This run uses the IHP SG13G2 PDK with a modified .lib file. The gates' delay, capacitance and power values were changed, so the results differ from those of the original IHP SG13G2. The other PDK files (.lef, .gds, wire RC) are unchanged.

==> src/rtl/card_shoe_rng.sv <==
// Card source for the blackjack table: LFSR-driven rank draws with rejection
// sampling, blackjack value mapping and optional multi-deck shoe depletion.
module card_shoe_rng #(
    parameter int unsigned       LFSR_W    = 16,
    parameter logic [LFSR_W-1:0] SEED      = LFSR_W'(16'hACE1),
    parameter int unsigned       NUM_DECKS = 1,
    parameter bit                SHOE_MODE = 1'b1,
    localparam int unsigned      CNT_W     = $clog2(52 * NUM_DECKS + 1)
) (
    input  logic              clk,
    input  logic              rst,
    input  logic [LFSR_W-1:0] seed_in,
    input  logic              seed_load,
    input  logic              shuffle,
    input  logic              draw_req,
    output logic              draw_ready,
    output logic              card_valid,
    output logic [3:0]        card_rank,
    output logic [3:0]        card_value,
    output logic              draw_err,
    output logic              shoe_empty,
    output logic [CNT_W-1:0]  cards_left
);

    localparam int unsigned       RCNT_W    = $clog2(4 * NUM_DECKS + 1);
    localparam logic [RCNT_W-1:0] RANK_FULL = RCNT_W'(4 * NUM_DECKS);
    localparam logic [CNT_W-1:0]  SHOE_FULL = CNT_W'(52 * NUM_DECKS);
    localparam logic [LFSR_W-1:0] SEED_EFF  = (SEED == '0) ? LFSR_W'(1) : SEED;

    typedef enum logic [1:0] {IDLE, DRAW, SHUF} state_t;

    state_t              state, state_nx;
    logic [LFSR_W-1:0]   lfsr, lfsr_step;
    logic                fb;
    logic [RCNT_W-1:0]   cnt    [16];
    logic [RCNT_W-1:0]   cnt_nx [16];
    logic [CNT_W-1:0]    left_nx;
    logic                valid_nx, err_nx;
    logic [3:0]          rank_nx, value_nx;
    logic [3:0]          cand;
    logic                cand_ok;

    // Full-shoe count per rank slot; slots 0, 14 and 15 stay empty so they never accept.
    function automatic logic [RCNT_W-1:0] full_cnt(input int unsigned idx);
        return (idx >= 1 && idx <= 13) ? RANK_FULL : '0;
    endfunction

    if (NUM_DECKS < 1 || NUM_DECKS > 8) begin : g_bad_decks
        $error("card_shoe_rng: NUM_DECKS must be 1..8");
    end

    // Feedback taps per supported width (maximal-length polynomials).
    if (LFSR_W == 8) begin : g_tap8
        assign fb = lfsr[7] ^ lfsr[5] ^ lfsr[4] ^ lfsr[3];
    end else if (LFSR_W == 16) begin : g_tap16
        assign fb = lfsr[15] ^ lfsr[14] ^ lfsr[12] ^ lfsr[3];
    end else if (LFSR_W == 32) begin : g_tap32
        assign fb = lfsr[31] ^ lfsr[21] ^ lfsr[1] ^ lfsr[0];
    end else begin : g_bad_w
        assign fb = 1'b0;
        $error("card_shoe_rng: LFSR_W must be 8, 16 or 32");
    end

    assign lfsr_step = {lfsr[LFSR_W-2:0], fb};

    always_ff @(posedge clk or posedge rst) begin
        if (rst) begin
            lfsr <= SEED_EFF;
        end else if (seed_load) begin
            lfsr <= (seed_in == '0) ? LFSR_W'(1) : seed_in;
        end else begin
            lfsr <= lfsr_step;
        end
    end

    assign cand       = lfsr[3:0];
    assign cand_ok    = (cand >= 4'd1) && (cand <= 4'd13) && (!SHOE_MODE || (cnt[cand] != '0));
    assign shoe_empty = SHOE_MODE ? (cards_left == '0) : 1'b0;

    always_comb begin
        state_nx = state;
        cnt_nx   = cnt;
        left_nx  = cards_left;
        valid_nx = 1'b0;
        err_nx   = 1'b0;
        rank_nx  = card_rank;
        value_nx = card_value;
        unique case (state)
            IDLE: begin
                if (shuffle) begin
                    state_nx = SHUF;
                end else if (draw_req) begin
                    if (SHOE_MODE && (cards_left == '0)) begin
                        valid_nx = 1'b1;
                        err_nx   = 1'b1;
                        rank_nx  = 4'd0;
                        value_nx = 4'd0;
                    end else begin
                        state_nx = DRAW;
                    end
                end
            end
            DRAW: begin
                // Out-of-range or depleted candidates are rejected; retry on the next LFSR step.
                if (cand_ok) begin
                    valid_nx = 1'b1;
                    rank_nx  = cand;
                    value_nx = (cand > 4'd10) ? 4'd10 : cand;
                    if (SHOE_MODE) begin
                        cnt_nx[cand] = cnt[cand] - RCNT_W'(1);
                        left_nx      = cards_left - CNT_W'(1);
                    end
                    state_nx = IDLE;
                end
            end
            SHUF: begin
                for (int i = 0; i < 16; i++) begin
                    cnt_nx[i] = full_cnt(i);
                end
                left_nx  = SHOE_FULL;
                state_nx = IDLE;
            end
            default: state_nx = IDLE;
        endcase
    end

    always_ff @(posedge clk or posedge rst) begin
        if (rst) begin
            state      <= IDLE;
            draw_ready <= 1'b1;
            card_valid <= 1'b0;
            draw_err   <= 1'b0;
            card_rank  <= 4'd0;
            card_value <= 4'd0;
            cards_left <= SHOE_FULL;
            for (int i = 0; i < 16; i++) begin
                cnt[i] <= full_cnt(i);
            end
        end else begin
            state      <= state_nx;
            draw_ready <= (state_nx == IDLE);
            card_valid <= valid_nx;
            draw_err   <= err_nx;
            card_rank  <= rank_nx;
            card_value <= value_nx;
            cards_left <= left_nx;
            cnt        <= cnt_nx;
        end
    end

endmodule

==> config.mk <==
export PLATFORM = ihp-sg13g2
export DESIGN_NAME = card_shoe_rng
export DESIGN_NICKNAME = d
export VERILOG_FILES = /design/src/rtl/card_shoe_rng.sv
export SDC_FILE = /design/constraint.sdc
export NUM_CORES = 1
export LEC_CHECK = 0
export ABC_AREA = 1
export BUFFER_PORTS_ARGS = -buffer_cell sg13g2_buf_1
export CORE_ASPECT_RATIO = 0.75
export CORE_MARGIN = 17
export CORE_UTILIZATION = 55
export CTS_CLUSTER_SIZE = 5
export DETAILED_ROUTE_END_ITERATION = 16
export LIB_FILES = /design/modified/sg13g2_stdcell_typ_1p20V_25C.lib
export PLACE_DENSITY = 0.88
export SLEW_MARGIN = 20
export SYNTH_ARGS = -nofsm -noshare
export SYNTH_HDL_FRONTEND = slang
export SYNTH_SLANG_ARGS = --single-unit
==> constraint.sdc <==
create_clock -name clk -period 2.5 [get_ports clk]
set_input_delay 0.25 -clock clk [delete_from_list [all_inputs] [get_ports clk]]
set_output_delay 0.25 -clock clk [all_outputs]
set_load 0.05 [all_outputs]
==> ihp-sg13g2_excerpts/config.mk <==
# From ihp-sg13g2/config.mk (excerpt)
# The design's config.mk overrides what is set with ?=.
export DONT_USE_CELLS += \
sg13g2_lgcp_1 \
sg13g2_sighold \
sg13g2_slgcp_1 \
sg13g2_dfrbp_2
export IO_PLACER_V ?= Metal2
export IO_PLACER_H ?= Metal3
export MIN_ROUTING_LAYER    ?= Metal2
export MAX_ROUTING_LAYER    ?= Metal5
==> ihp-sg13g2_excerpts/tech.lef <==
# From ihp-sg13g2/lef/sg13g2_tech.lef (excerpt)
LAYER Metal2
  TYPE ROUTING ;
  DIRECTION VERTICAL ;
  PITCH 0.48 ;
  WIDTH 0.20 ;
END Metal2
LAYER Metal3
  TYPE ROUTING ;
  DIRECTION HORIZONTAL ;
  PITCH 0.42 ;
  WIDTH 0.20 ;
END Metal3
LAYER Metal4
  TYPE ROUTING ;
  DIRECTION VERTICAL ;
  PITCH 0.48 ;
  WIDTH 0.20 ;
END Metal4
LAYER Metal5
  TYPE ROUTING ;
  DIRECTION HORIZONTAL ;
  PITCH 0.42 ;
  WIDTH 0.20 ;
END Metal5
# From ihp-sg13g2/lef/sg13g2_stdcell.lef (excerpt)
SITE CoreSite
  CLASS CORE ;
  SIZE 0.48 BY 3.78 ;
END CoreSite
==> ihp-sg13g2_excerpts/setRC.tcl <==
# From ihp-sg13g2/setRC.tcl (excerpt)
# Resistance in kohm and capacitance in pF, per um of wire. Final timing uses extracted values instead.
set_layer_rc -layer Metal2 -resistance 2.53519E-03 -capacitance 1.69121E-04
set_layer_rc -layer Metal3 -resistance 1.54329E-03 -capacitance 1.82832E-04
set_layer_rc -layer Metal4 -resistance 6.31424E-04 -capacitance 1.66454E-04
set_layer_rc -layer Metal5 -resistance 6.84051E-04 -capacitance 8.57431E-05
set_wire_rc -signal -resistance 2.07259E-03 -capacitance 1.73072E-04
set_wire_rc -clock -resistance 2.48603E-03 -capacitance 1.44812E-04
==> ihp-sg13g2_excerpts/modified/cells.lib <==
/* modified .lib: these are not the original PDK's values */
/* An excerpt, not the whole library; the values are the modified ones that the flow read. It holds,
   for a selection of cell families, the type with the most instances after synthesis of the first
   run. Some cells of the worst setup path after layout of the first run are included. Some of that
   path's arcs have their delay table, with only the index points near the path's slews and loads.
   The other tables are samples, cut to their first index points. Other cells, attributes and tables
   are omitted. */
/* /design/modified/sg13g2_stdcell_typ_1p20V_25C.lib (modified) */
library (sg13g2_stdcell_typ_1p20V_25C) {
  delay_model : table_lookup;
  capacitive_load_unit (1,pf);
  leakage_power_unit : "1pW";
  time_unit : "1ns";
  voltage_unit : "1V";
  nom_voltage : 1.2;
  power_lut_template (POWER_7x7ds1) {
    variable_1 : input_transition_time;
    variable_2 : total_output_net_capacitance;
  }
  lu_table_template (TIMING_DELAY_7x7ds1) {
    variable_1 : input_net_transition;
    variable_2 : total_output_net_capacitance;
  }
  power_lut_template (passive_POWER_7x1ds1) {
    variable_1 : input_transition_time;
  }
  cell (sg13g2_a21oi_1) {
    area : 9.072;
    cell_leakage_power : 125.925;
    pin (Y) {
      direction : "output";
      function : "!((A1*A2)+B1)";
      max_capacitance : 0.3;
      timing () {
        related_pin : "A1";
        timing_sense : negative_unate;
        timing_type : combinational;
        cell_rise (TIMING_DELAY_7x7ds1) {
          index_1 ("0.0186, 0.0966, 0.174");
          index_2 ("0.001, 0.0234, 0.039");
          values ( \
            "0.0347135, 0.13224, 0.198865", \
            "0.0537594, 0.15626, 0.223198", \
            "0.0641851, 0.176454, 0.244244" \
          );
        }
      }
      internal_power () {
        related_pin : "B1";
        rise_power (POWER_7x7ds1) {
          index_1 ("0.0186, 0.0966");
          index_2 ("0.001, 0.0234, 0.039");
          values ( \
            "0.00363789, 0.00436372, 0.00429676", \
            "0.00354146, 0.00396002, 0.00403793" \
          );
        }
      }
    }
    pin (A1) {
      direction : "input";
      capacitance : 0.00316462;
    }
    pin (A2) {
      direction : "input";
      capacitance : 0.00320196;
    }
    pin (B1) {
      direction : "input";
      capacitance : 0.0030222;
    }
  }
  cell (sg13g2_and2_1) {
    area : 9.072;
    cell_leakage_power : 196.782;
    pin (X) {
      direction : "output";
      function : "(A*B)";
      max_capacitance : 0.3;
      timing () {
        related_pin : "A";
        timing_sense : positive_unate;
        timing_type : combinational;
        cell_rise (TIMING_DELAY_7x7ds1) {
          index_1 ("0.0186, 0.0966");
          index_2 ("0.001, 0.0234");
          values ( \
            "0.0662975, 0.135082", \
            "0.0984872, 0.168245" \
          );
        }
      }
    }
    pin (A) {
      direction : "input";
      capacitance : 0.00274596;
    }
    pin (B) {
      direction : "input";
      capacitance : 0.00273901;
    }
  }
  cell (sg13g2_buf_1) {
    area : 7.2576;
    cell_leakage_power : 186.436;
    pin (X) {
      direction : "output";
      function : "A";
      max_capacitance : 0.3;
      timing () {
        related_pin : "A";
        timing_sense : positive_unate;
        timing_type : combinational;
        cell_rise (TIMING_DELAY_7x7ds1) {
          index_1 ("0.0186, 0.0966, 0.174");
          index_2 ("0.0234, 0.039, 0.0648, 0.108");
          values ( \
            "0.0853331, 0.117579, 0.170806, 0.259717", \
            "0.110429, 0.142727, 0.195871, 0.284918", \
            "0.126376, 0.158614, 0.211846, 0.300774" \
          );
        }
      }
    }
    pin (A) {
      direction : "input";
      capacitance : 0.00316875;
    }
  }
  cell (sg13g2_dfrbpq_1) {
    area : 48.9888;
    cell_leakage_power : 709.617;
    pin (Q) {
      direction : "output";
      function : "IQ";
      max_capacitance : 0.3;
      timing () {
        related_pin : "CLK";
        timing_sense : non_unate;
        timing_type : rising_edge;
        cell_rise (TIMING_DELAY_7x7ds1) {
          index_1 ("0.0186, 0.0966, 0.174");
          index_2 ("0.001, 0.0234, 0.039, 0.0648");
          values ( \
            "0.132865, 0.188323, 0.225141, 0.286231", \
            "0.164801, 0.220747, 0.257664, 0.318449", \
            "0.186619, 0.242462, 0.27937, 0.340146" \
          );
        }
      }
    }
    pin (CLK) {
      direction : "input";
      capacitance : 0.00315744;
      internal_power () {
        rise_power (passive_POWER_7x1ds1) {
          index_1 ("0.0186, 0.0966, 0.174");
          values ( \
            "0.0127038, 0.0122596, 0.0122899" \
          );
        }
      }
    }
    pin (D) {
      direction : "input";
      capacitance : 0.00161837;
    }
    pin (RESET_B) {
      direction : "input";
      capacitance : 0.00579879;
    }
    ff (IQ,IQN) {
      clear : "RESET_B'";
      clocked_on : "CLK";
      next_state : "D";
    }
  }
  cell (sg13g2_inv_1) {
    area : 5.4432;
    cell_leakage_power : 124.746;
    pin (Y) {
      direction : "output";
      function : "!(A)";
      max_capacitance : 0.3;
      timing () {
        related_pin : "A";
        timing_sense : negative_unate;
        timing_type : combinational;
        cell_fall (TIMING_DELAY_7x7ds1) {
          index_1 ("0.0186, 0.0966");
          index_2 ("0.001, 0.0234");
          values ( \
            "0.0131233, 0.0476178", \
            "0.0261916, 0.077781" \
          );
        }
      }
    }
    pin (A) {
      direction : "input";
      capacitance : 0.00361299;
    }
  }
  cell (sg13g2_mux2_1) {
    area : 18.144;
    cell_leakage_power : 492.678;
    pin (X) {
      direction : "output";
      function : "(!S*A0)+(S*A1)";
      max_capacitance : 0.3;
      timing () {
        related_pin : "A0";
        timing_sense : positive_unate;
        timing_type : combinational;
        cell_rise (TIMING_DELAY_7x7ds1) {
          index_1 ("0.0186, 0.0966");
          index_2 ("0.001, 0.0234, 0.039");
          values ( \
            "0.0855388, 0.162, 0.210062", \
            "0.12399, 0.200812, 0.248977" \
          );
        }
      }
    }
    pin (A0) {
      direction : "input";
      capacitance : 0.00383716;
    }
    pin (A1) {
      direction : "input";
      capacitance : 0.00398076;
    }
    pin (S) {
      direction : "input";
      capacitance : 0.00696943;
    }
  }
  cell (sg13g2_nand2_1) {
    area : 7.2576;
    cell_leakage_power : 91.8075;
    pin (Y) {
      direction : "output";
      function : "!(A*B)";
      max_capacitance : 0.3;
      timing () {
        related_pin : "B";
        timing_sense : negative_unate;
        timing_type : combinational;
        cell_rise (TIMING_DELAY_7x7ds1) {
          index_1 ("0.0186, 0.0966");
          index_2 ("0.001, 0.0234, 0.039");
          values ( \
            "0.0248904, 0.0848228, 0.125524", \
            "0.0491024, 0.125465, 0.167332" \
          );
        }
      }
      internal_power () {
        related_pin : "B";
        rise_power (POWER_7x7ds1) {
          index_1 ("0.0186, 0.0966");
          index_2 ("0.001, 0.0234, 0.039");
          values ( \
            "0.00195651, 0.00210449, 0.00207974", \
            "0.0018035, 0.00196796, 0.00197317" \
          );
        }
      }
    }
    pin (A) {
      direction : "input";
      capacitance : 0.00352083;
    }
    pin (B) {
      direction : "input";
      capacitance : 0.00363331;
    }
  }
  cell (sg13g2_nand2_2) {
    area : 10.8864;
    pin (Y) {
      direction : "output";
      function : "!(A*B)";
      max_capacitance : 0.6;
      timing () {
        related_pin : "B";
        timing_sense : negative_unate;
        timing_type : combinational;
        cell_fall (TIMING_DELAY_7x7ds1) {
          index_1 ("0.0186, 0.0966, 0.174");
          index_2 ("0.001, 0.0468, 0.078");
          values ( \
            "0.0315274, 0.125194, 0.187696", \
            "0.0539142, 0.159944, 0.223119", \
            "0.0664827, 0.189601, 0.255639" \
          );
        }
      }
    }
    pin (A) {
      direction : "input";
      capacitance : 0.00682178;
    }
    pin (B) {
      direction : "input";
      capacitance : 0.00697002;
    }
  }
  cell (sg13g2_nor2_1) {
    area : 7.2576;
    cell_leakage_power : 135.995;
    pin (Y) {
      direction : "output";
      function : "!(A+B)";
      max_capacitance : 0.3;
      timing () {
        related_pin : "B";
        timing_sense : negative_unate;
        timing_type : combinational;
        cell_fall (TIMING_DELAY_7x7ds1) {
          index_1 ("0.0186, 0.0966");
          index_2 ("0.001, 0.0234");
          values ( \
            "0.0225969, 0.0759528", \
            "0.0444924, 0.123374" \
          );
        }
      }
    }
    pin (A) {
      direction : "input";
      capacitance : 0.00343597;
    }
    pin (B) {
      direction : "input";
      capacitance : 0.00329854;
    }
  }
  cell (sg13g2_o21ai_1) {
    area : 9.072;
    cell_leakage_power : 149.435;
    pin (Y) {
      direction : "output";
      function : "!((A1+A2)*B1)";
      max_capacitance : 0.3;
      timing () {
        related_pin : "A1";
        timing_sense : negative_unate;
        timing_type : combinational;
        cell_rise (TIMING_DELAY_7x7ds1) {
          index_1 ("0.0186, 0.0966, 0.174");
          index_2 ("0.001, 0.0234, 0.039");
          values ( \
            "0.0594889, 0.199028, 0.294576", \
            "0.08486, 0.227868, 0.323668", \
            "0.101357, 0.252551, 0.348701" \
          );
        }
      }
    }
    pin (A1) {
      direction : "input";
      capacitance : 0.00455159;
    }
    pin (A2) {
      direction : "input";
      capacitance : 0.00450981;
    }
    pin (B1) {
      direction : "input";
      capacitance : 0.004333;
    }
  }
  cell (sg13g2_or4_1) {
    area : 14.5152;
    cell_leakage_power : 170.029;
    pin (X) {
      direction : "output";
      function : "(A+B+C+D)";
      max_capacitance : 0.3;
      timing () {
        related_pin : "A";
        timing_sense : positive_unate;
        timing_type : combinational;
        cell_rise (TIMING_DELAY_7x7ds1) {
          index_1 ("0.0186, 0.0966, 0.174");
          index_2 ("0.001, 0.0234");
          values ( \
            "0.08106, 0.164629", \
            "0.132756, 0.216142", \
            "0.168479, 0.253346" \
          );
        }
      }
    }
    pin (A) {
      direction : "input";
      capacitance : 0.00305366;
    }
    pin (B) {
      direction : "input";
      capacitance : 0.00294664;
    }
    pin (C) {
      direction : "input";
      capacitance : 0.00290798;
    }
    pin (D) {
      direction : "input";
      capacitance : 0.0028111;
    }
  }
  cell (sg13g2_xnor2_1) {
    area : 14.5152;
    cell_leakage_power : 463.545;
    pin (Y) {
      direction : "output";
      function : "!(A^B)";
      max_capacitance : 0.3;
      timing () {
        related_pin : "A";
        timing_sense : non_unate;
        timing_type : combinational;
        cell_rise (TIMING_DELAY_7x7ds1) {
          index_1 ("0.0186, 0.0966");
          index_2 ("0.001, 0.0234, 0.039");
          values ( \
            "0.0505884, 0.173366, 0.257003", \
            "0.0762022, 0.203282, 0.287257" \
          );
        }
      }
    }
    pin (A) {
      direction : "input";
      capacitance : 0.0059591;
    }
    pin (B) {
      direction : "input";
      capacitance : 0.00539361;
    }
  }
}
# results with the modified .lib
Yosys cells after proc, flatten, opt, wreduce, memory -nomap -nowiden
Index checks and enable logic that the tools add are counted.
{"block": "word_totals", "mem_bits_ro": 0, "latchBits": 0, "in_bits": 21, "n_memories": 0, "ramBits": 0, "regBits": 83, "output_inout_bits": 18}
{"block": "op_classes", "n_mul": 0, "n_mux": 31, "n_eq_ne": 6, "addsub": 2, "n_bitwise": 4, "shifts": 0, "n_reduce_logical": 12, "order_cmp": 5, "div": 0}
{"cell": "one-hot mux 48 bit (2 select lines)", "n": 1}
{"cell": "bitwise mux 48 bit", "n": 1}
{"cell": "two-way mux 48 bit", "n": 1}
{"cell": "two-way mux 16 bit", "n": 2}
{"cell": "two-way mux 4 bit", "n": 6}
{"cell": "logical NOT 16 bit", "n": 1}
{"cell": "one-hot mux 4 bit (2 select lines)", "n": 2}
{"cell": "binary-select mux 3 bit (select 4 bit)", "n": 1}
{"cell": "demux 3 bit (select 4 bit)", "n": 1}
{"cell": "one-hot mux 6 bit (2 select lines)", "n": 1}
{"cell": "two-way mux 3 bit", "n": 3}
{"cell": "two-way mux 2 bit", "n": 4}
{"cell": "!= test 2 bit, second input constant", "n": 4}
{"cell": "logical NOT 6 bit", "n": 1}
{"cell": "two-way mux 6 bit", "n": 1}
{"cell": "subtractor 6 x 1 -> 6 bit, second input constant", "n": 1}
{"cell": "greater-or-equal comparator 5 bit, second input constant", "n": 1}
{"cell": "< comparator 5 x 1 -> 1 bit, second input constant", "n": 1}
{"cell": "two-way mux 1 bit", "n": 5}
{"cell": "inverter 4 -> 5 bit", "n": 1}
{"cell": "AND reduction 5 bit", "n": 1}
{"cell": "greater-or-equal comparator 4 x 1 -> 1 bit, second input constant", "n": 1}
{"cell": "> comparator 4 bit, second input constant", "n": 1}
{"cell": "<= comparator 4 bit, second input constant", "n": 1}
{"cell": "11 further kinds", "n": 17}

Longest topological paths before layout
Gate-level depths: netlist of the first run.
{"block": "depth", "word_depth": 9, "ltp_mapped": 18, "mapped_depth_nobuf": 14}

Worst setup path after synthesis of the first run
No wires, ideal clock.
{"block": "synth_timing", "path_type": "register -> register", "start": "reg cards_left[0]", "end": "reg card_value[2]", "setup_ns": 0.104, "path_slack_ns": 1.174, "arrival_ns": 1.222, "synth_period_minus_slack_ns": 1.326, "path_buffers": 0, "stages_incl_launch_ff": 11, "cell_sequence": "dfrbpq_1 inv_1 nand2_1 nor2_1 nand2_1 inv_1 nand2_1 nor2_2 a21oi_1 nor2_2 a21oi_1"}
{"block": "synth_via", "elab_chain_len": 3}
{"element": "from (decl)", "line": "22", "source": "output logic [CNT_W-1:0] cards_left"}
{"element": "from (signal assigned)", "line": "146", "source": "cards_left <= left_nx;"}
{"element": "logical NOT 6 bit"}
{"element": "net shoe_empty", "line": "21", "source": "output logic shoe_empty,"}
{"element": "!= test 2 bit (no line)"}
{"element": "AND reduction 5 bit (no line)"}
{"element": "to (signal assigned)", "line": "145", "source": "card_value <= value_nx;"}
{"element": "to (decl)", "line": "19", "source": "output logic [3:0] card_value,"}
The timed path passes the listed nets, and every way through them passes these cells.
A chain may end at the register's enable or synchronous reset.

Worst setup path after layout of the first run
{"block": "layout_timing", "start": "reg lfsr[1]", "end": "reg cnt[22] (netlist name)"}
{"block": "layout_via", "elab_chain_len": 8, "word_cells_on_any_way": 20, "classes_between": "add/sub: 1; order compare: 4; eq/ne: 1; mux: 8; bitwise: 1; reduce/logical: 5"}
{"element": "from (decl)", "line": "33", "source": "logic [LFSR_W-1:0] lfsr, lfsr_step;"}
{"element": "from (signal assigned)", "line": "70", "source": "lfsr <= (seed_in == '0) ? LFSR_W'(1) : seed_in;"}
{"element": "from (signal assigned)", "line": "72", "source": "lfsr <= lfsr_step;"}
{"element": "inverter 4 -> 5 bit (implied by the code)", "line": "77, 110"}
{"element": "binary-select mux 3 bit (select 4 bit), or another cell as far along", "line": "77, 110"}
{"element": "two-way mux 3 bit (implied by the code) or logical AND 1 bit (tied branches)", "line": "77, 110"}
{"element": "two-way mux 3 bit, on equally long branches", "line": "77, 110"}
{"element": "subtractor 3 x 1 -> 3 bit, or another cell as far along", "line": "110", "source": "cnt_nx[cand] = cnt[cand] - RCNT_W'(1);"}
{"element": "bitwise mux 48 bit or logical AND 1 bit (tied branches)", "line": "110, 77"}
{"element": "two-way mux 48 bit or != test 2 bit (tied branches)"}
{"element": "one-hot mux 48 bit (2 select lines) or AND reduction 2 bit (tied branches)"}
{"element": "to (signal, indexed assignment)", "line": "137", "source": "cnt[i] <= full_cnt(i);"}
{"element": "to (signal assigned)", "line": "147", "source": "cnt <= cnt_nx;"}
{"element": "to (decl)", "line": "35", "source": "logic [RCNT_W-1:0] cnt [16];"}
Parallel ways exist; a longest one is shown, timed or not. The select of a mux whose other input is x is not followed.

Use of the excerpt's cells after synthesis of the first run
{"cell_type": "nand2_1", "n": 89, "area_um2": 645.9}
{"cell_type": "dfrbpq_1", "n": 82, "area_um2": 4017.1}
{"cell_type": "a21oi_1", "n": 70, "area_um2": 635.0}
{"cell_type": "inv_1", "n": 69, "area_um2": 375.6}
{"cell_type": "nor2_1", "n": 35, "area_um2": 254.0}
{"cell_type": "buf_1", "n": 15, "area_um2": 108.9}
{"cell_type": "o21ai_1", "n": 12, "area_um2": 108.9}
{"cell_type": "nand2_2", "n": 9, "area_um2": 98.0}
{"cell_type": "xnor2_1", "n": 3, "area_um2": 43.5}
{"cell_type": "mux2_1", "n": 2, "area_um2": 36.3}
{"cell_type": "or4_1", "n": 1, "area_um2": 14.5}
{"cell_type": "and2_1", "n": 1, "area_um2": 9.1}
{"cell_type": "other types (18)", "n": 144, "area_um2": 1732.6}
{"cell_type": "total", "n": 532, "area_um2": 8079.4}

Worst setup path after layout of the first run, arc by arc
Extracted parasitics: loads include the wires, and delays are computed at the effective capacitance, not at the whole load.
{"block": "layout_path_start", "path_type": "register -> register", "launch_clk_at_ns": 0.2529}
{"cell_type": "dfrbpq_1", "arc": "CLK -> Q", "edges": "rise -> rise", "input_wire_delay_ns": 0.0000, "in_slew_ns": 0.0216, "fanout": 6, "load_cap_pF": 0.0321, "arc_delay_ns": 0.2098, "t_out_ns": 0.4627}
{"cell_type": "buf_1", "arc": "A -> X", "edges": "rise -> rise", "input_wire_delay_ns": 0.0006, "in_slew_ns": 0.1154, "fanout": 7, "load_cap_pF": 0.0374, "arc_delay_ns": 0.1430, "t_out_ns": 0.6063}
{"cell_type": "nand2_2", "arc": "B -> Y", "edges": "rise -> fall", "input_wire_delay_ns": 0.0002, "in_slew_ns": 0.1170, "fanout": 4, "load_cap_pF": 0.0378, "arc_delay_ns": 0.1454, "t_out_ns": 0.7519}
{"cell_type": "inv_4", "arc": "A -> Y", "edges": "fall -> rise", "input_wire_delay_ns": 0.0005, "in_slew_ns": 0.1222, "fanout": 5, "load_cap_pF": 0.0282, "arc_delay_ns": 0.0422, "t_out_ns": 0.7946}
{"cell_type": "buf_1", "arc": "A -> X", "edges": "rise -> rise", "input_wire_delay_ns": 0.0001, "in_slew_ns": 0.0340, "fanout": 6, "load_cap_pF": 0.0345, "arc_delay_ns": 0.1130, "t_out_ns": 0.9077}
{"cell_type": "nand2_1", "arc": "A -> Y", "edges": "rise -> fall", "input_wire_delay_ns": 0.0006, "in_slew_ns": 0.1082, "fanout": 1, "load_cap_pF": 0.0052, "arc_delay_ns": 0.0722, "t_out_ns": 0.9805}
{"cell_type": "nand2_1", "arc": "B -> Y", "edges": "fall -> rise", "input_wire_delay_ns": 0.0000, "in_slew_ns": 0.0522, "fanout": 1, "load_cap_pF": 0.0056, "arc_delay_ns": 0.0491, "t_out_ns": 1.0296}
{"cell_type": "inv_1", "arc": "A -> Y", "edges": "rise -> fall", "input_wire_delay_ns": 0.0001, "in_slew_ns": 0.0388, "fanout": 1, "load_cap_pF": 0.0062, "arc_delay_ns": 0.0254, "t_out_ns": 1.0552}
{"cell_type": "a21oi_1", "arc": "A1 -> Y", "edges": "fall -> rise", "input_wire_delay_ns": 0.0001, "in_slew_ns": 0.0186, "fanout": 1, "load_cap_pF": 0.0062, "arc_delay_ns": 0.0573, "t_out_ns": 1.1126}
{"cell_type": "nor2_1", "arc": "B -> Y", "edges": "rise -> fall", "input_wire_delay_ns": 0.0001, "in_slew_ns": 0.0727, "fanout": 1, "load_cap_pF": 0.0093, "arc_delay_ns": 0.0642, "t_out_ns": 1.1768}
{"cell_type": "nand2_2", "arc": "A -> Y", "edges": "fall -> rise", "input_wire_delay_ns": 0.0001, "in_slew_ns": 0.0492, "fanout": 2, "load_cap_pF": 0.0144, "arc_delay_ns": 0.0467, "t_out_ns": 1.2237}
{"cell_type": "nor2_2", "arc": "B -> Y", "edges": "rise -> fall", "input_wire_delay_ns": 0.0001, "in_slew_ns": 0.0434, "fanout": 3, "load_cap_pF": 0.0193, "arc_delay_ns": 0.0554, "t_out_ns": 1.2792}
{"cell_type": "a21oi_2", "arc": "A1 -> Y", "edges": "fall -> rise", "input_wire_delay_ns": 0.0002, "in_slew_ns": 0.0496, "fanout": 5, "load_cap_pF": 0.0330, "arc_delay_ns": 0.1104, "t_out_ns": 1.3898}
{"cell_type": "buf_1", "arc": "A -> X", "edges": "rise -> rise", "input_wire_delay_ns": 0.0002, "in_slew_ns": 0.1187, "fanout": 7, "load_cap_pF": 0.0385, "arc_delay_ns": 0.1458, "t_out_ns": 1.5358}
{"cell_type": "buf_1", "arc": "A -> X", "edges": "rise -> rise", "input_wire_delay_ns": 0.0006, "in_slew_ns": 0.1201, "fanout": 8, "load_cap_pF": 0.0397, "arc_delay_ns": 0.1486, "t_out_ns": 1.6850}
{"cell_type": "nand3_1", "arc": "A -> Y", "edges": "rise -> fall", "input_wire_delay_ns": 0.0007, "in_slew_ns": 0.1238, "fanout": 4, "load_cap_pF": 0.0213, "arc_delay_ns": 0.2018, "t_out_ns": 1.8875}
{"cell_type": "inv_1", "arc": "A -> Y", "edges": "fall -> rise", "input_wire_delay_ns": 0.0002, "in_slew_ns": 0.1912, "fanout": 2, "load_cap_pF": 0.0113, "arc_delay_ns": 0.0687, "t_out_ns": 1.9565}
{"cell_type": "nand2_1", "arc": "A -> Y", "edges": "rise -> fall", "input_wire_delay_ns": 0.0001, "in_slew_ns": 0.0553, "fanout": 1, "load_cap_pF": 0.0087, "arc_delay_ns": 0.0715, "t_out_ns": 2.0281}
{"cell_type": "nand2_1", "arc": "B -> Y", "edges": "fall -> rise", "input_wire_delay_ns": 0.0001, "in_slew_ns": 0.0682, "fanout": 1, "load_cap_pF": 0.0023, "arc_delay_ns": 0.0445, "t_out_ns": 2.0727}
{"block": "layout_path_end", "arrival_ns": 2.0727, "required_time_ns": 2.6519, "path_slack_ns": 0.5792}

# results with the modified .lib
==> impl_metrics.ini, run 1 <==
[drt]
drt_pre_antenna_iters = 4
wl_um = 15810
wl_per_cell_um = 25.62
vias_per_cell = 6.326
postRouteAntennaNets = 0
detailroute.via_count = 3903
drt_first_iter_violations = 284
detail_route.drc_violations = 0

[global_routing]
grt_pass1_vias = 3914
grt_antenna_before_repair = 0
gr-total-overflow = 0
wire_length_of_the_first_global_routing_pass_um = 25420
grt_start_max_net_pins = 17
grtUsageTotal = 0.09157

[place]
post-dp-hpwl_um = 11670
placed_cells = 586
gp_congestion = 0.5065
placed_cell_area_mm2 = 0.008214
quantity_of_i_o_buffers_inserted_on_ports = 38

[power]
totalPowerFinal_mw = 6.081
cell_area_power_density_mw_per_mm2 = 670.8
p_leak_nw = 493.2
ir_worst_vdd_v = 0.006765

[sta]
worst_slew_margin_rel = 0.8360
final_max_slew_viol_count = 0
fin_skew_ns = 0.009845
final.min_clock_period_ns = 1.921
setup_total_negative_slack_ns = 0
hold_violations = 0
worst_hold_margin_ns = 0.1186
final_period_utilization = 0.7683
drv_fanout = 1
final-setup-viol-count = 0
unrepaired_setup_endpoints_after_global_routing = no
worst_slew_pin_tran_ns = 0.4111
max_clock_freq_ghz = 0.5206

[layout]
num_antenna_cells = 0
fraction_of_layout_instances_using_a_drive_strength_above_1 = 0.1053
finish.net_count = 626
postLayoutCellArea_mm2 = 0.009065
most_common_cell_after_layout_fill_and_taps_aside = sg13g2_buf_1
stdcell_count = 617
areaGrowthSynthToFinish_pct = 12.19
final_cell_mix = sg13g2_buf_1, sg13g2_nand2_1, sg13g2_dfrbpq_1

[clock_network]
clk_pin_slew_ns = 0.02
cts_hold_repair.buffers = 0
cts_max_level = 4
clock_tree_from_tritoncts = done
cts-buffers-inserted = 17
cts_resized = 0
root_buffer = sg13g2_buf_8
cts.sinks = 82
clockBufferDepth = 2
cts.repair_timing.setup_buffer_count = 0
clk-insertion-delay-late_ns = 0.25

[die]
io_pins = 39
chipHeight_um = 139.0
core_region_area_mm2 = 0.01421
fp.dieArea_mm2 = 0.02417
total_number_of_tap_cells = 0
die_width_um = 174.0
starting_density = 0.5687
num_rows = 27

[outcome]
failed_checks = fanout limit
run_status = finished with violations

[synth]
synthesis.area_per_instance_um2 = 15.19
synthesis.area_mm2 = 0.008080
synth.net_count = 553
ys_seq_area_frac = 0.4972
synth-warning-count = 1
yosys-top-cells-area = sg13g2_dfrbpq_1, sg13g2_nand2_1, sg13g2_a21oi_1
ys_seq_elements = 82
synth.top_cell.area_share = 0.4972
post_synth_inst_count = 532
synthDistinctLibCells = 30
yosysTopAreaCell = sg13g2_dfrbpq_1
ys.flop_type = sg13g2_dfrbpq_1

[run]
drv.max_cap_violation_count = 0

[critical_path]
cp_data_required_time_ns = 2.65
reg2reg_setup_slack_ns = 0.58
critical_path_class = reg2reg
rr_worst_depth = 18
critical_path.reg2reg.startpoint = lfsr[1]
critical_path.endpoint_type = register
crit-reg2reg-capture = cnt[22]
critical_path_arrival_ns = 2.07
worst-path-max-fanout = 8
critPathLaunchType = register

[hold_path]
hold_path_end = lfsr[5]
timing.hold.worst_path_depth = 2
hold_start = seed_in[5]
worstHoldPathType = in2reg
[flip-flops by register name, indices dropped and copies added, names as in the netlist]
register / flops
card_valid: 1
card_rank: 4
draw_ready: 1
cnt: 48
lfsr: 16
card_value: 3
state: 2
draw_err: 1
cards_left: 6
[worst max path at each step]
| stage | startpoint | to | slack [ns] | cells past startpoint |
|---|---|---|---|---|
| final | lfsr[1] | cnt[22] | 0.58 | 18 |
| after floorplan | rst | card_rank[0] | 1.03 | 1 |
| after global routing | lfsr[1] | cnt[22] | 0.42 | 18 |
| after detailed placement | lfsr[1] | cnt[22] | 0.65 | 18 |
| after CTS | lfsr[1] | cnt[27] | 0.60 | 18 |
| after global placement | lfsr[1] | cnt[6] | 0.69 | 18 |
[area by class of cell]
class,instances,area (µm²)
Fill cell,697,5142
Multi-Input combinational cell,349,3179
Inverter,75,437.3
Sequential cell,82,4017
Timing Repair Buffer,80,580.6
Clock buffer,31,851.0
[critical path: stages, from the launching register on]
cell and delay, ns:
sg13g2_dfrbpq_1 0.21, sg13g2_buf_1 0.14, sg13g2_nand2_2 0.15, sg13g2_inv_4 0.04
sg13g2_buf_1 0.11, sg13g2_nand2_1 0.07, sg13g2_nand2_1 0.05, sg13g2_inv_1 0.03
sg13g2_a21oi_1 0.06, sg13g2_nor2_1 0.06, sg13g2_nand2_2 0.05, sg13g2_nor2_2 0.06
sg13g2_a21oi_2 0.11, sg13g2_buf_1 0.15, sg13g2_buf_1 0.15, sg13g2_nand3_1 0.20
sg13g2_inv_1 0.07, sg13g2_nand2_1 0.07, sg13g2_nand2_1 0.04
[power breakdown]
| group | total [mW] | internal [mW] | switching [mW] |
|---|---|---|---|
| clock network | 2.28 | 1.75 | 0.527 |
| registers | 2.57 | 2.47 | 0.0956 |
| logic | 1.23 | 0.413 | 0.819 |
[cells in the mapped netlist (9+ instances only)]
library cell     number
sg13g2_dfrbpq_1      82
sg13g2_a21oi_2       26
sg13g2_nand2_2        9
sg13g2_nor2_1        35
sg13g2_o21ai_1       12
sg13g2_nor2b_1       13
sg13g2_buf_1         15
sg13g2_inv_1         69
sg13g2_nand2_1       89
sg13g2_a21oi_1       70
sg13g2_nand3_1       63
[metrics by stage]
step,util,worst slack [ns]
after floorplan,-,1.025
after global placement,0.5782,0.6871
after detailed placement,0.5782,0.6492
after CTS,0.6381,0.6009
after global routing,0.6381,0.4183
final,0.6381,0.5793
[cells by family after synthesis]
group | Yosys count | synth area share
flops | 82 | 0.4972
compound gates | 113 | 0.1457
simple gates | 230 | 0.2360
mux | 2 | 0.004491
buf+inv | 101 | 0.1094
xor+xnor | 4 | 0.007186
[per-layer routing]
layer | GRT usage | routed length [µm] | up-vias
Metal1 | - | - | 1944
Metal5 | 0 | 8 | -
Metal4 | 0.004363 | 778 | 4
Metal3 | 0.1458 | 7202 | 151
Metal2 | 0.2269 | 7819 | 1804
Note: power is estimated with default switching activity, not from simulation.
==> inputs of run 2 (changes only) <==
clock period = 1.8 ns   (was 2.5 ns; I/O delays follow)
# results with the modified .lib
==> run 2 against run 1 <==
  * The run still ends with fanout limit unresolved
  * Critical path depth shrank 3
  * Die area is the same
  * Combinational power increased by 41%
  * Critical path type unchanged
  * Highest routed layer unchanged
==> impl_metrics.ini, run 2 (synthesis gave the netlist of run 1 again) <==
[outcome]
run_status = finished with violations
failed_checks = fanout limit

[die]
chipHeight_um = 139.0
total_number_of_tap_cells = 0
core_region_area_mm2 = 0.01421
num_rows = 27
starting_density = 0.5687
io_pins = 39
fp.dieArea_mm2 = 0.02417
die_width_um = 174.0

[sta]
worst_slew_margin_rel = 0.8979
final.min_clock_period_ns = 1.705
worst_slew_pin_tran_ns = 0.2561
final_max_slew_viol_count = 0
final_period_utilization = 0.9472
final-setup-viol-count = 0
hold_violations = 0
max_clock_freq_ghz = 0.5865
fin_skew_ns = 0.01176
drv_fanout = 1
setup_slack_ns = 0.09504
worst_hold_margin_ns = 0.04472

[layout]
multi_input_area_mm2 = 0.003179
stdcell_count = 628
postLayoutCellArea_mm2 = 0.009163
largest_reg_flops = 48
fraction_of_layout_instances_using_a_drive_strength_above_1 = 0.1194
sequential_cell_area_mm2 = 0.004017
regMostFlops = cnt
top_regs = cnt: 48 flops, lfsr: 16 flops, cards_left: 6 flops
areaGrowthSynthToFinish_pct = 13.41
final_cell_mix = sg13g2_buf_1, sg13g2_nand2_1, sg13g2_dfrbpq_1
filler_cell_count = 676
num_antenna_cells = 0
most_common_cell_after_layout_fill_and_taps_aside = sg13g2_buf_1
finish.net_count = 637

[place]
dp_slack_ns = 0.1356
gp_congestion = 0.5228
placed_cell_area_mm2 = 0.008243
post-dp-hpwl_um = 11580
quantity_of_i_o_buffers_inserted_on_ports = 38
placed_cells = 589

[global_routing]
grtUsageTotal = 0.09108
wire_length_of_the_first_global_routing_pass_um = 25470
grt_antenna_before_repair = 0
grt_start_max_net_pins = 17
grt_pass1_vias = 3921
gr-total-overflow = 0

[drt]
drt_first_iter_violations = 292
detail_route.drc_violations = 0
drt_pre_antenna_iters = 4
wl_um = 15880
postRouteAntennaNets = 0
wl_per_cell_um = 25.28
detailroute.via_count = 3960
vias_per_cell = 6.306

[hold_path]
worstHoldPathType = in2reg

[clock_network]
clockBufferDepth = 2
cts_resized = 0
cts.repair_timing.setup_buffer_count = 0
cts_max_level = 4
cts.sinks = 82
clk_pin_slew_ns = 0.02
clock_tree_from_tritoncts = done
cts_hold_repair.buffers = 0
root_buffer = sg13g2_buf_8
clk-insertion-delay-late_ns = 0.25
cts-buffers-inserted = 17

[run]
drv.max_cap_violation_count = 0

[critical_path]
critical_path.endpoint_type = register
reg2reg_setup_slack_ns = 0.1
cp_data_required_time_ns = 1.94
critical_path_arrival_ns = 1.85
critPathLaunchType = register
critical_path_class = reg2reg
worst-path-max-fanout = 8

[power]
p_leak_nw = 491.9
totalPowerFinal_mw = 8.475
ir_worst_vdd_v = 0.04271
cell_area_power_density_mw_per_mm2 = 925.0
==> run 2: area by class of cell <==
class                      instances  share of cell area
clock buffer                      31             0.09287
sequential                        82              0.4384
timing repair buffer              91             0.07406
multi-input combinational        349              0.3469
inverter                          75             0.04772
==> run 2: metrics by stage <==
step                       TNS, ns    util
final                            0  0.6450
after global routing      -0.03023  0.6450
after CTS                        0  0.6401
after floorplan                  0       -
after detailed placement         0  0.5802
after global placement           0  0.5802
==> run 2: path summary, 6_finish.rpt <==
kind                             from             to  depth (start not counted)
max                           lfsr[1]         cnt[7]                         15
min                        seed_in[5]        lfsr[5]                          2
max reg2reg                   lfsr[1]         cnt[7]                         15
min reg2reg                   lfsr[7]        lfsr[8]                          1
max in group asynchronous         rst  card_value[0]                          5
min in group asynchronous         rst        cnt[19]                          2
==> run 2: critical path, cell delays in order, from the launching register on <==
cell	delay (ns)
sg13g2_dfrbpq_1	0.24
sg13g2_buf_1	0.15
sg13g2_buf_1	0.15
sg13g2_nand3_1	0.12
sg13g2_nand2_1	0.06
sg13g2_inv_1	0.02
sg13g2_a21oi_1	0.08
sg13g2_a21oi_2	0.04
sg13g2_nand2_2	0.06
sg13g2_nor2_2	0.06
sg13g2_a21oi_2	0.11
sg13g2_nand2_2	0.13
sg13g2_inv_4	0.05
sg13g2_buf_1	0.17
sg13g2_nand3_1	0.11
sg13g2_nand2_1	0.06
==> run 2: power breakdown <==
group          total [mW]  switching (mW)  internal (mW)
combinational        1.73            1.14          0.593
sequential           3.57           0.135           3.43
clock                3.17           0.738           2.44
==> run 2: routing by layer <==
layer	wire, µm	GRT usage
Metal5	3	0
Metal4	898	0.0007587
Metal2	7632	0.2272
Metal3	7341	0.1465
